**src/rtl/circle_octant_draw.sv**
```systemverilog
// circle_octant_draw: midpoint circle rasteriser that emits one pixel per cycle, eight symmetric slots per step.
// Optional clipping to the visible screen is enabled by the CIRCLE_CLIP_EN macro.
//------------------------------------------------------------------------------
// Module   : circle_octant_draw
// Purpose  : IDLE -> PLOT(slots 0..7) -> UPDATE loop, DONE holds until start drops
// Revision : 1.0 - initial release
//------------------------------------------------------------------------------
`default_nettype none

module circle_octant_draw #(
  parameter int X_W      = 8,
  parameter int Y_W      = 7,
  parameter int SCREEN_W = 160,
  parameter int SCREEN_H = 120
) (
  input  logic           clk,
  input  logic           rst,
  input  logic           start,
  input  logic [X_W-1:0] centre_x,
  input  logic [Y_W-1:0] centre_y,
  input  logic [X_W-1:0] radius,
  input  logic [2:0]     colour,
  input  logic [7:0]     octant_mask,
  output logic [X_W-1:0] vga_x,
  output logic [Y_W-1:0] vga_y,
  output logic [2:0]     vga_colour,
  output logic           vga_plot,
  output logic           busy,
  output logic           done
);

  localparam int C_CW = X_W + 4;
  localparam logic signed [C_CW-1:0] C_ONE = C_CW'(1);

  typedef enum logic [1:0] {
    S_IDLE   = 2'd0,
    S_PLOT   = 2'd1,
    S_UPDATE = 2'd2,
    S_DONE   = 2'd3
  } state_t;

  state_t                   state_q, state_d;
  logic [2:0]               slot_q, slot_d;
  logic [X_W-1:0]           cx_q, cx_d;
  logic [Y_W-1:0]           cy_q, cy_d;
  logic [2:0]               col_q, col_d;
  logic [7:0]               mask_q, mask_d;
  logic signed [C_CW-1:0]   ox_q, ox_d, oy_q, oy_d, crit_q, crit_d;

  logic signed [C_CW-1:0]   w_dx, w_dy, w_px, w_py, w_rad;
  logic signed [C_CW-1:0]   w_oy_inc, w_ox_dec, w_ox_new;
  logic                     w_crit_pos, w_clip, w_in_plot;
  logic                     w_unused;

  always_comb begin
    w_dx = ox_q;
    w_dy = oy_q;
    case (slot_q)
      3'd0: begin w_dx =  ox_q; w_dy =  oy_q; end
      3'd1: begin w_dx =  oy_q; w_dy =  ox_q; end
      3'd2: begin w_dx = -ox_q; w_dy =  oy_q; end
      3'd3: begin w_dx = -oy_q; w_dy =  ox_q; end
      3'd4: begin w_dx = -ox_q; w_dy = -oy_q; end
      3'd5: begin w_dx = -oy_q; w_dy = -ox_q; end
      3'd6: begin w_dx =  ox_q; w_dy = -oy_q; end
      default: begin w_dx = oy_q; w_dy = -ox_q; end
    endcase
  end

  // Low X_W+1 / Y_W+1 bits of the wide sums are the signed point coordinates.
  assign w_px = $signed({{(C_CW-X_W){1'b0}}, cx_q}) + w_dx;
  assign w_py = $signed({{(C_CW-Y_W){1'b0}}, cy_q}) + w_dy;

`ifdef CIRCLE_CLIP_EN
  localparam logic [X_W:0] C_XLIM = (X_W+1)'(SCREEN_W);
  localparam logic [Y_W:0] C_YLIM = (Y_W+1)'(SCREEN_H);
  assign w_clip = w_px[X_W] | (w_px[X_W:0] >= C_XLIM) |
                  w_py[Y_W] | (w_py[Y_W:0] >= C_YLIM);
`else
  assign w_clip = 1'b0;
`endif

  assign w_unused   = ^{w_px[C_CW-1:X_W], w_py[C_CW-1:Y_W]};
  assign w_rad      = $signed({{(C_CW-X_W){1'b0}}, radius});
  assign w_oy_inc   = oy_q + C_ONE;
  assign w_ox_dec   = ox_q - C_ONE;
  assign w_crit_pos = !crit_q[C_CW-1] && (crit_q != '0);
  assign w_ox_new   = w_crit_pos ? w_ox_dec : ox_q;

  always_comb begin
    state_d = state_q;
    slot_d  = slot_q;
    cx_d    = cx_q;
    cy_d    = cy_q;
    col_d   = col_q;
    mask_d  = mask_q;
    ox_d    = ox_q;
    oy_d    = oy_q;
    crit_d  = crit_q;
    case (state_q)
      S_IDLE: begin
        if (start) begin
          cx_d    = centre_x;
          cy_d    = centre_y;
          col_d   = colour;
          mask_d  = octant_mask;
          ox_d    = w_rad;
          oy_d    = '0;
          crit_d  = C_ONE - w_rad;
          slot_d  = 3'd0;
          state_d = S_PLOT;
        end
      end
      S_PLOT: begin
        slot_d = slot_q + 3'd1;
        if (slot_q == 3'd7) state_d = S_UPDATE;
      end
      S_UPDATE: begin
        oy_d   = w_oy_inc;
        ox_d   = w_ox_new;
        crit_d = w_crit_pos ? crit_q + ((w_oy_inc - w_ox_dec) <<< 1) + C_ONE
                            : crit_q + (w_oy_inc <<< 1) + C_ONE;
        slot_d  = 3'd0;
        state_d = (w_oy_inc <= w_ox_new) ? S_PLOT : S_DONE;
      end
      default: begin
        if (!start) state_d = S_IDLE;
      end
    endcase
  end

  always_ff @(posedge clk) begin
    if (rst) begin
      state_q <= S_IDLE;
      slot_q  <= '0;
      cx_q    <= '0;
      cy_q    <= '0;
      col_q   <= '0;
      mask_q  <= '0;
      ox_q    <= '0;
      oy_q    <= '0;
      crit_q  <= '0;
    end else begin
      state_q <= state_d;
      slot_q  <= slot_d;
      cx_q    <= cx_d;
      cy_q    <= cy_d;
      col_q   <= col_d;
      mask_q  <= mask_d;
      ox_q    <= ox_d;
      oy_q    <= oy_d;
      crit_q  <= crit_d;
    end
  end

  assign w_in_plot  = (state_q == S_PLOT);
  assign busy       = w_in_plot || (state_q == S_UPDATE);
  assign done       = (state_q == S_DONE);
  assign vga_plot   = w_in_plot && mask_q[slot_q] && !w_clip;
  assign vga_x      = w_in_plot ? w_px[X_W-1:0] : '0;
  assign vga_y      = w_in_plot ? w_py[Y_W-1:0] : '0;
  assign vga_colour = w_in_plot ? col_q : 3'd0;

endmodule

`default_nettype wire

```
**config.mk**
```make
export PLATFORM = ihp-sg13g2
export DESIGN_NAME = circle_octant_draw
export DESIGN_NICKNAME = d
export VERILOG_FILES = /design/src/rtl/circle_octant_draw.sv
export SDC_FILE = /design/constraint.sdc
export NUM_CORES = 1
export LEC_CHECK = 0
export BUFFER_PORTS_ARGS = -buffer_cell sg13g2_buf_2
export CORE_ASPECT_RATIO = 0.5
export CORE_MARGIN = 20
export CORE_UTILIZATION = 57
export CTS_CLUSTER_DIAMETER = 80
export DETAILED_ROUTE_END_ITERATION = 16
export GPL_TIMING_DRIVEN = 0
export MAX_ROUTING_LAYER = Metal4
export PLACE_DENSITY = 0.86
export RECOVER_POWER = 25
export SLEW_MARGIN = 20
export SYNTH_ARGS = -nofsm -noshare
export SYNTH_HDL_FRONTEND = slang
export SYNTH_SLANG_ARGS = --single-unit
export TNS_END_PERCENT = 5
```
**constraint.sdc**
```tcl
create_clock -name clk -period 2.5 [get_ports clk]
set_clock_uncertainty 0.1 [all_clocks]
set_input_delay 0 -clock clk [delete_from_list [all_inputs] [get_ports clk]]
set_output_delay 0 -clock clk [all_outputs]
set_load 0.05 [all_outputs]
```
[Word level (Yosys, flattened, before mapping)]
Index checks and enable logic that the tools add are counted.
Word-level totals
  bits of input ports: 37
  output and inout port bits: 21
  flip-flop bits (word level): 67
Cells by class
  add/subtract/negate cells: 13
  $lt $le $gt $ge: 2
  reduce and logical (&&, ||, !) cells: 19
  eq/ne operators: 13
  muxes and demuxes: 22
Operators by type and width (count)
  $pmux W12 S2: 3
  $mux W12: 5
  $add A12 B2 Y12 const B: 3
  $add A12 B12 Y12: 2
  $pmux W8 S3: 1
  $pmux W7 S3: 1
  $neg A8 Y8: 2
  $eq A3 B3 Y1 const B: 4
  $le A12 B12 Y1: 1
  $reduce_bool A12 Y1: 1
  $reduce_or A2 Y1: 6
  $sub A12 B2 Y12 const B: 1
  $sub A11 B11 Y11: 1
  $pmux W3 S3: 1
  $sub A1 B8 Y9 const A: 1
  $add A8 B8 Y8: 1
  $mux W2: 4
  $mux W8: 1
  $add A7 B7 Y7: 1
  $mux W7: 1
  $eq A3 B2 Y1 const B: 2
  $mux W3: 2
  $pmux W2 S3: 1
  $reduce_and A2 Y1: 3
  other kinds (18): 20

[Longest topological paths before layout]
Gate-level depths: netlist (run 1).
  word-level depth: 6
  gate-level depth with buffers: 19
  gate-level depth less buffers: 14

[Least setup slack after synthesis (run 1)]
No wires, ideal clock.
  kind: register to register
  from: register oy_q[3]
  to: register crit_q[11]
  data required time: 2.262 ns
  arrival time: 2.364 ns
  setup time: 0.138 ns
  setup slack: -0.102 ns
  cell stages (with the launch flop): 19
  path through: dfrbpq_1 -> buf_8 -> and4_1 -> buf_2 -> nand3b_1 -> and2_1 -> buf_4 -> a21oi_1 -> a22oi_1 -> or3_1 -> buf_4 -> o21ai_1 -> a221oi_1 -> nor4_1 -> xnor2_1 -> nand4_1 -> nand4_1 -> mux2_1 -> a221oi_1
On the way
  cells in the longest elaborated chain, start to end: 6
  elaborated cells on any way between the ends: 8
RTL lines
  from (decl): RTL line 48  | logic signed [C_CW-1:0] ox_q, ox_d, oy_q, oy_d, crit_q, crit_d;
  from (signal assigned): RTL line 151  | oy_q <= oy_d;
  $add A12 B2 Y12 *: RTL line 85  | assign w_oy_inc = oy_q + C_ONE;
  $sub A11 B11 Y11: RTL line 121  | crit_d = w_crit_pos ? crit_q + ((w_oy_inc - w_ox_dec) <<< 1) + C_ONE
  $add A12 B12 Y12: RTL line 121
  $add A12 B2 Y12: RTL line 121
  $mux W12 *: RTL line 121
  $pmux W12 S2 *: RTL line 100  | case (state_q)
  to (signal assigned): RTL line 152  | crit_q <= crit_d;
  to (decl): RTL line 48
Every way passes the cells marked *; elsewhere a longest branch is shown, timed or not.
A chain may end at the register's enable or synchronous reset.

[Worst setup path in the final report (run 1)]
  from: register oy_q[3]
  to: register crit_q[10]
Same word-level chain as after synthesis.

==> summary.md, run 1 <==
| Metric | Value |
|---|---|
| Top_reg_cell synth | dfrbpq_1 |
| NumNets Final | 1506 |
| Tcrit/Tclk final | 1.252 |
| Cell count after synthesis | 1121 |
| Yosys warns | 1 |
| Vias | 10680 |
| DR vias/cell | roughly 7 |
| CTS tree | done |
| Largest net degree at the start of global routing | 17 |
| DRC viols | 0 |
| Synthesis-stage register bit count | 67 |
| Design area | 17690 µm² |
| RSZ-0062 raised after global routing | true |
| Metal3 usage | 0.2256 |
| Top-area cell type share of the netlist area | 0.2448 |
| DRT Pass-1 Iters | 5 |
| Delay-heaviest family, CP | compound AO/OA/AOI/OAI gates |
| Slew headroom | 0.8446 |
| N_taps | 0 |
| Routed WL | between 40 and 50 mm |
| Maxcap violations | 0 |
| Most frequent cells in the layout | buf_1, nand2_1, nor2_1 |
| H-tree lvl count | 4 |
| Drt initial violations | roughly 1600 |
| CP Data Arrival Time | around 3.2 ns |
| Pwr dens | ~270 nW/µm² |
| Hold path cells | 4 |
| Die H | 148.4 µm |
| Initial core utilization | 0.6068 |
| Avg WL per Cell | between 30 and 40 µm |
| Clock buffer depth | 2 |
| Setup crit end kind | flip-flop |
| Sequential Area | between 3000 and 4000 µm² |
| Hold crit path type | input pin to flip-flop |
| Total CTS buffers | 17 |
| Dominant cell type by area after synthesis | dfrbpq_1 |
| Final RePlAce weighted congestion | between 0.6 and 0.7 |
| DP HPWL | about 30 mm |
| Most common cell after layout, fill and taps aside | buf_1 |
| Max-fanout violation count | 1 |
| Routing usage on Metal2 | 0.3494 |
| Metal4 usage | 0.02638 |
| Pwr Total | between 4 and 5 mW |
| Fin crit period | 3.130 ns |
| Clock Sinks | 67 |
| Leak | 429.2 nW |
| Post-synthesis sequential area ratio | 0.2448 |
| Crit-path cells | buf_16, buf_1, nand4_1, buf_2, o21ai_1, a22oi_1, a21o_1, buf_2, a221oi_1, or4_1, a22oi_1, buf_2, buf_1, and3_1, nor4_2, xnor2_1, buf_2, buf_1, o21ai_1, a221oi_1, a21o_1 |
| Post-DRT Antenna Nets | 0 |
| Post-Syn Area | between 10000 and 15000 µm² |
| Fin worst setup slack | -0.6299 ns |
| Die Width | 256.9 µm |
| Number of global-route vias before repair | around 9300 |
| GR peak layer | Metal2 |
| Kind of critical path | flip-flop to flip-flop |
| Fin. max-slew vios | 0 |
| Core area | about 22000 µm² |
| Overall routing resource usage | 0.2028 |
| Failing checks | max-fanout violations, negative setup slack |
| Io pins | 58 |
| CTS clk-pin slew, worst paths | 0.03 ns |
| Floorplan row count | 27 |
| Clk root buf | buf_8 |
| Fill cells | ~800 |
| Share of cells above drive strength 1 | 0.1412 |
| Avg Inst Size Synth | roughly 12 µm² |
| Data required time of the critical path | approximately 2.6 ns |
| Final setup fails | 13 |
| Distinct cells, synth | 36 |
| Slew @ Worst Pin | between 0.3 and 0.4 ns |
| Slowest stage delay, CP | between 0.2 and 0.25 ns |
| Maximum VDD drop | roughly 7500 µV |
| # diodes | 0 |
| Crit path depth | 21 |
| CP dominant cell by count | buf_2 |
| Post-layout util | 0.8009 |
| Crit Path Max Fanout | 4 |
| Worst-skew pair later-pin latency | about 0.3 ns |
| Startpoint types | flip-flop |
| Die area | 38130 µm² |
| Synth area leaders | dfrbpq_1, xnor2_1, a21oi_1, nand2_1, nor2_1 |
| Gr ovfl total | 0 |
| Antenna violations before repair | 0 |
| FMAX | between 300 and 400 MHz |
| Multi-input logic area | about 9000 µm² |
| Status | complete, but fails checks |
| Dpl cell area | 15030 µm² |
| Slowest cell on crit path | dfrbpq_2 |
| I/O Buffers | 57 |
| First-pass GRT wire length | about 65 mm |
| Hold Vio Cnt, Final | 0 |
| R2R depth | 21 |
| Syn-to-layout area delta | 31.98% |
| Bufs and invs on worst path | 8 |
## cell usage after synthesis, drive strengths merged (24+ instances only)
cell type,count
a21oi,117
buf,117
o21ai,97
nor2,129
xnor2,86
a221oi,30
nor3,52
nand2,130
dfrbpq,67
inv,33
a22oi,37
nand2b,30
nand3,36
and2,24
## state kept, by name (all words and copies together), names as in the netlist
name     cells
mask_q       8
ox_q        12
crit_q      12
slot_q       3
cy_q         7
state_q      2
cx_q         8
col_q        3
oy_q        12
## metrics by stage
stage / setup TNS [ns] / setup WS, ns / hold WS [ns] / cells
after floorplan: -0.0001963 / -0.0001963 / 0.005757 / 1187
after global placement: -1.474 / -0.3524 / 0.07132 / 1244
after detailed placement: -4.513 / -0.7500 / 0.07380 / 1318
after CTS: -2.146 / -0.3290 / 0.1224 / 1440
after global routing: -7.677 / -0.8333 / 0.1220 / 1480
final: -5.209 / -0.6299 / 0.1539 / 1480
## worst paths after layout
path | startpoint | to | slack (ns)
setup / recovery | oy_q[3] | crit_q[10] | -0.63
hold / removal | centre_x[6] | cx_q[6] | 0.15
hold reg to reg | col_q[1] | col_q[1] | 0.21
setup reg to reg | oy_q[3] | crit_q[10] | -0.63
## timing repair
item,in CTS,in global routing
setup buffers,61,43
pin swaps,55,56
resized for setup,82,43
endpoints found under the hold margin,48,0
hold buffers,36,0
endpoints found under the setup margin,18,18
## power breakdown
part | switching [mW] | internal, mW
registers | 0.0330 | 1.55
clock network | 0.477 | 0.973
logic | 1.10 | 0.686
total | 1.61 | 3.21
## tightest hold or removal path, cell delays in order
cell,delay (ns)
dlygate4sd3_1,0.36
buf_2,0.08
nand2_1,0.03
a21oi_1,0.05
## routing by layer
layer / vias to the layer above / wire length (µm)
Metal5: - / 0
Metal4: 0 / 8224
Metal3: 1323 / 19700
Metal2: 4809 / 18600
Metal1: 4544 / -
## cell type report
type | count | share of cell area
Timing Repair Buffer | 271 | 0.1523
Clock inverter | 13 | 0.003999
Multi-Input combinational cell | 903 | 0.5211
Inverter | 33 | 0.01015
Tie cell | 67 | 0.02748
Buffer | 109 | 0.05640
Clock buffer | 17 | 0.04235
Sequential cell | 67 | 0.1862
## logic make-up (layout without fill, tap and decap cells)
kind of cell | after synthesis | after routing | share of synthesized area
multiplexers | 10 | 10 | 0.01651
flip-flops | 67 | 67 | 0.2448
AND/OR/NAND/NOR | 485 | 485 | 0.3101
XOR/XNOR | 104 | 104 | 0.1126
buffers and inverters | 150 | 443 | 0.08635
AO/OA/AOI/OAI | 304 | 304 | 0.2290
other | 1 | 67 | 0.0005414
No activity file was read; power rests on OpenSTA's default activity.
==> run 2: changes to the inputs <==
Settings changed: PLACE_DENSITY 0.86 to 0.77, REMOVE_ABC_BUFFERS set to 1.
==> run 2 against run 1 <==
  * The run still ends with max-fanout violations, negative setup slack unresolved
  * Via count fell by 14%
  * Worst setup slack improved by 0.26 ns
  * Routed wire length down 21%
  * Hold slack got worse by 0.0058 ns
  * Power shrank 5.6%
  * Register-to-register slack improved by 0.26 ns
  * Count of clock-buffer cells in the layout did not move
  * Core utilization decreased by 3.7 points
  * Maximum frequency rose by 9.1%
==> summary.md, run 2 (synthesized netlist as in run 1, its figures left out) <==
| Metric | Value |
|---|---|
| Fin worst setup slack | -0.3675 ns |
| Largest net degree at the start of global routing | 17 |
| R2R depth | 16 |
| Routed WL | between 30 and 40 mm |
| R2R Setup Slk | -0.37 ns |
| Dpl cell area | between 10000 and 15000 µm² |
| Worst-skew pair later-pin latency | 0.30 ns |
| Drt initial violations | 795 |
| Clk root buf | buf_8 |
| Placed cells | around 1200 |
| H-tree lvl count | 4 |
| Final non-filler cell total | roughly 1400 |
| Most common cell after layout, fill and taps aside | buf_1 |
| Final setup fails | 9 |
| Die H | approximately 150 µm |
| Number of global-route vias before repair | 8597 |
| Pwr dens | approximately 270 nW/µm² |
| Hold crit path type | input pin to flip-flop |
| Fill cells | about 930 |
| Hold Vio Cnt, Final | 0 |
| Reg-to-reg endpoint | crit_q[11] |
| Maxcap violations | 0 |
| Clock buffer depth | 2 |
| Max-fanout violation count | 1 |
| Post-DRT Antenna Nets | 0 |
| Clock Sinks | 67 |
| Vias | about 9000 |
| Floorplan row count | 27 |
| Slew headroom | 0.8352 |
| Data required time of the critical path | around 2.6 ns |
| DR vias/cell | approximately 6.6 |
| Gr ovfl total | 0 |
| Antenna violations before repair | 0 |
| DP HPWL | 25.55 mm |
| Overall routing resource usage | 0.1688 |
| Slew @ Worst Pin | around 0.41 ns |
| Crit Path Max Fanout | 8 |
| Hold path cells | 4 |
| N_taps | 0 |
| CTS clk-pin slew, worst paths | about 0.030 ns |
| Syn-to-layout area delta | 25.85% |
| Status | complete, but fails checks |
| FMAX | approximately 350 MHz |
| Total CTS buffers | 17 |
| Largest registers | crit_q (12), ox_q (12), oy_q (12) |
| Setup crit end kind | flip-flop |
| DRT Pass-1 Iters | 5 |
| CTS tree | done |
| Hold wc startpoint | centre_y[0] |
| First-pass GRT wire length | 55.45 mm |
| Die Width | between 200 and 300 µm |
| # diodes | 0 |
| Failing checks | max-fanout violations, negative setup slack |
| Tcrit/Tclk final | 1.147 |
| RSZ-0062 raised after global routing | true |
| Most frequent cells in the layout | buf_1, nand2_1, nor2_1 |
| Initial core utilization | 0.6068 |
| DRC viols | 0 |
| Final RePlAce weighted congestion | between 0.6 and 0.7 |
| Core area | ~22000 µm² |
| Kind of critical path | flip-flop to flip-flop |
| Reg2reg start | oy_q[2] |
| Fin crit period | about 2.9 ns |
| Worst slack, placed | -0.8888 ns |
| I/O Buffers | 57 |
| Io pins | 58 |
| Maximum VDD drop | about 5900 µV |
| Fin. max-slew vios | 0 |
| Startpoint types | flip-flop |
| Design area | about 17000 µm² |
| Avg WL per Cell | about 26 µm |
| Share of cells above drive strength 1 | 0.1212 |
| Leak | roughly 450 nW |
| NumNets Final | approximately 1400 |
| Hold path endpoint | cy_q[0] |
| Die area | 38130 µm² |
| CP Data Arrival Time | ~2.9 ns |
## run 2: changes by cell type in the layout (fill, tap and decap cells not counted), sizes merged
| cell | delta |
|---|---|
| buf | -87 |
| dlygate4sd3 | +1 |
## run 2: area by class of cell
class,instances,area (µm²),share of cell area
Clock buffer,17,749.3,0.04441
Clock inverter,13,70.76,0.004194
Inverter,33,185.1,0.01097
Multi-Input combinational cell,903,9152,0.5424
Sequential cell,67,3295,0.1953
Tie cell,67,486.3,0.02882
Timing Repair Buffer,294,2934,0.1739
## run 2: metal layers
layer   GRT usage  part of all wire  vias up  wire length [µm]
Metal1          -                 -     4370                 -
Metal2     0.2999              0.46     4132             16870
Metal3     0.1910              0.43      681             15790
Metal4   0.008872              0.11        0              3889
Metal5          -                 0        -                 0
## run 2: timing repair
action / CTS / global route
hold buffers: 37 / 0
setup buffers: 58 / 27
resized for setup: 84 / 34
cloned: 0 / 0
endpoints found under the hold margin: 48 / 0
setup endpoints to repair: 16 / 13
pin swaps: 47 / 46
## run 2: how the worst max path moves through the flow
stage / endpoint / from / slack (ns) / depth (start not counted)
after floorplan: crit_q[10] / ox_q[1] / -0.43 / 14
after global placement: crit_q[11] / oy_q[0] / -0.97 / 14
after detailed placement: crit_q[11] / oy_q[1] / -0.89 / 18
after CTS: crit_q[11] / ox_q[1] / -0.20 / 19
after global routing: crit_q[11] / oy_q[2] / -0.53 / 19
final: crit_q[11] / oy_q[2] / -0.37 / 16
## run 2: metrics by stage
stage	hold slack (ns)	total power [mW]	util	setup TNS (ns)
4_1_cts	0.1234	4.430	0.7476	-0.8925
3_3_place_gp	0.07049	2.762	0.6076	-8.493
2_1_floorplan	-0.04728	2.494	-	-1.901
5_1_grt	0.1179	4.714	0.7637	-3.502
6_report	0.1481	4.546	0.7637	-1.857
3_5_place_dp	0.07384	2.866	0.6474	-4.935
## run 2: report_power, final
| part | switching (mW) | total (mW) | internal [mW] |
|---|---|---|---|
| clock network | 0.457 | 1.43 | 0.973 |
| logic | 0.911 | 1.52 | 0.605 |
| registers | 0.0519 | 1.60 | 1.55 |
## run 2: worst max-delay path: stages, from the launching register on
cell and delay [ns]:
dfrbpq_2 0.21, buf_8 0.09, and4_2 0.23, buf_2 0.12
nand3b_1 0.13, a22oi_1 0.13, a21o_1 0.16, a22oi_1 0.13
or3_1 0.23, o21ai_1 0.19, and2_2 0.18, xnor2_1 0.19
nand2b_1 0.13, nand4_1 0.07, nand4_1 0.15, mux2_1 0.16
a221oi_1 0.12
==> run 3: changes to the inputs <==
Settings changed: MAX_ROUTING_LAYER Metal4 to unset.
==> run 3 against run 2 <==
  * The flow still finishes with violations (max-fanout violations, negative setup slack)
  * Sequential share of layout area grew 0.055 points
  * Global-route usage down 4.7 points
  * Via count grew 0.57%
  * Non-clock buffer count did not move
  * Count of clock-buffer cells in the layout stayed put
  * Cell count is the same
  * Critical endpoint unchanged
  * Largest power group unchanged
==> summary.md, run 3 (synthesized netlist as in run 1, its figures left out) <==
| Metric | Value |
|---|---|
| Final setup fails | 11 |
| Design area | 16820 µm² |
| # diodes | 0 |
| Wire length on Metal4 | between 3 and 4 mm |
| Maximum VDD drop | ~5400 µV |
| Vias | between 9000 and 10000 |
| Most frequent cells in the layout | buf_1, nand2_1, nor2_1 |
| Final non-filler cell total | 1394 |
| Die H | between 100 and 150 µm |
| Hold path cells | 4 |
| Tcrit/Tclk final | 1.165 |
| Most common cell after layout, fill and taps aside | buf_1 |
| Hold Vio Cnt, Final | 0 |
| FMAX | about 340 MHz |
| Fill cells | between 900 and 1000 |
| Floorplan row count | 27 |
| Post-layout util | 0.7615 |
| Final setup TNS | -2.230 ns |
| Overall routing resource usage | 0.1215 |
| CTS tree | done |
| Core area | 22090 µm² |
| I/O Buffers | 57 |
| Metal3 WL post-DR | about 16 mm |
| Syn-to-layout area delta | 25.50% |
| Post-DRT Antenna Nets | 0 |
| Share of cells above drive strength 1 | 0.1162 |
| Clock buffer depth | 2 |
| DRC viols | 0 |
| Fin worst setup slack | -0.4121 ns |
| CTS clk-pin slew, worst paths | roughly 0.03 ns |
| Kind of critical path | flip-flop to flip-flop |
| Avg WL per Cell | 26.07 µm |
| H-tree lvl count | 4 |
| Metal4 usage | 0.008522 |
| Routed WL | around 36 mm |
| Fin crit period | ~2.9 ns |
| Dpl cell area | about 14000 µm² |
| DP HPWL | 25.55 mm |
| Fin. max-slew vios | 0 |
| NumNets Final | 1420 |
| DR vias/cell | about 6.6 |
| Placed cells | approximately 1200 |
| Pwr Total | 4.529 mW |
| Antenna violations before repair | 0 |
| Final RePlAce weighted congestion | 0.5320 |
| Total routed wire length on the Metal2 layer | 16.94 mm |
| First-pass GRT wire length | 55.38 mm |
| Data required time of the critical path | between 2 and 3 ns |
| Status | complete, but fails checks |
| Hold crit path type | input pin to flip-flop |
| Worst-skew pair later-pin latency | about 0.30 ns |
| DRT Pass-1 Iters | 5 |
| Number of global-route vias before repair | roughly 8600 |
| Die area | 38130 µm² |
| R2R depth | 18 |
| Clk root buf | buf_8 |
| Io pins | 58 |
| Initial core utilization | 0.6068 |
| Pwr dens | around 270 nW/µm² |
| Clock Sinks | 67 |
| Slew headroom | 0.8383 |
| Failing checks | max-fanout violations, negative setup slack |
| CP Data Arrival Time | ~3 ns |
| Die Width | around 260 µm |
| Leak | between 400 and 500 nW |
| Slew @ Worst Pin | 0.4054 ns |
| Metal3 usage | 0.1911 |
| Startpoint types | flip-flop |
| Gr ovfl total | 0 |
| Largest net degree at the start of global routing | 17 |
| Crit Path Max Fanout | 6 |
| N_taps | 0 |
| GR peak layer | Metal2 |
| Routing usage on Metal2 | 0.3001 |
| RSZ-0062 raised after global routing | true |
| Maxcap violations | 0 |
| Setup crit end kind | flip-flop |
| Max-fanout violation count | 1 |
| Total CTS buffers | 17 |
| Drt initial violations | around 890 |
| Largest registers | crit_q (12), ox_q (12), oy_q (12) |
-- run 3: where the power goes --
| part | internal, mW | switching (mW) |
|---|---|---|
| logic | 0.597 | 0.908 |
| clock network | 0.973 | 0.451 |
| registers | 1.55 | 0.0517 |
| total | 3.12 | 1.41 |
-- run 3: final timing paths --
kind	startpoint	end	slack, ns
min	centre_y[1]	cy_q[1]	0.15
max	ox_q[1]	crit_q[11]	-0.41
max reg2reg	ox_q[1]	crit_q[11]	-0.41
min reg2reg	mask_q[0]	mask_q[0]	0.20
-- run 3: per-stage QoR --
step	worst slack, ns	hold WS [ns]
5_1_grt	-0.5601	0.1247
2_1_floorplan	-0.4321	-0.04728
3_3_place_gp	-0.9707	0.07049
4_1_cts	-0.2042	0.1234
6_report	-0.4121	0.1517
3_5_place_dp	-0.8888	0.07384
-- run 3: metal layers --
metal,share of wire,vias up
Metal1,-,4371
Metal2,0.47,4191
Metal3,0.43,644
Metal4,0.10,29
Metal5,0.0060,-
-- run 3: repair_timing --
item	CTS	global route
endpoints found under the hold margin	48	0
hold buffers	37	0
setup endpoints to repair	16	13
resized for setup	84	25
pin swaps	47	33
setup buffers	58	26
-- run 3: final cells by class --
cell class / instances / area (µm²) / share of cell area
Multi-Input combinational cell: 903 / 9130 / 0.5427
Tie cell: 67 / 486.3 / 0.02890
Clock buffer: 17 / 749.3 / 0.04454
Timing Repair Buffer: 294 / 2908 / 0.1729
Clock inverter: 13 / 70.76 / 0.004206
Sequential cell: 67 / 3295 / 0.1958
Inverter: 33 / 185.1 / 0.01100
-- run 3: worst max-delay path, stage by stage (launching register included) --
cell	delay (ns)
dfrbpq_2	0.19
buf_8	0.09
buf_1	0.07
or2_1	0.12
o21ai_1	0.21
buf_1	0.16
a21oi_1	0.13
and2_1	0.13
a221oi_1	0.18
buf_2	0.14
nand3_1	0.10
and3_1	0.12
nor4_2	0.20
o21ai_1	0.14
a21o_2	0.20
nand4_1	0.06
nand4_1	0.15
mux2_1	0.16
a221oi_1	0.12
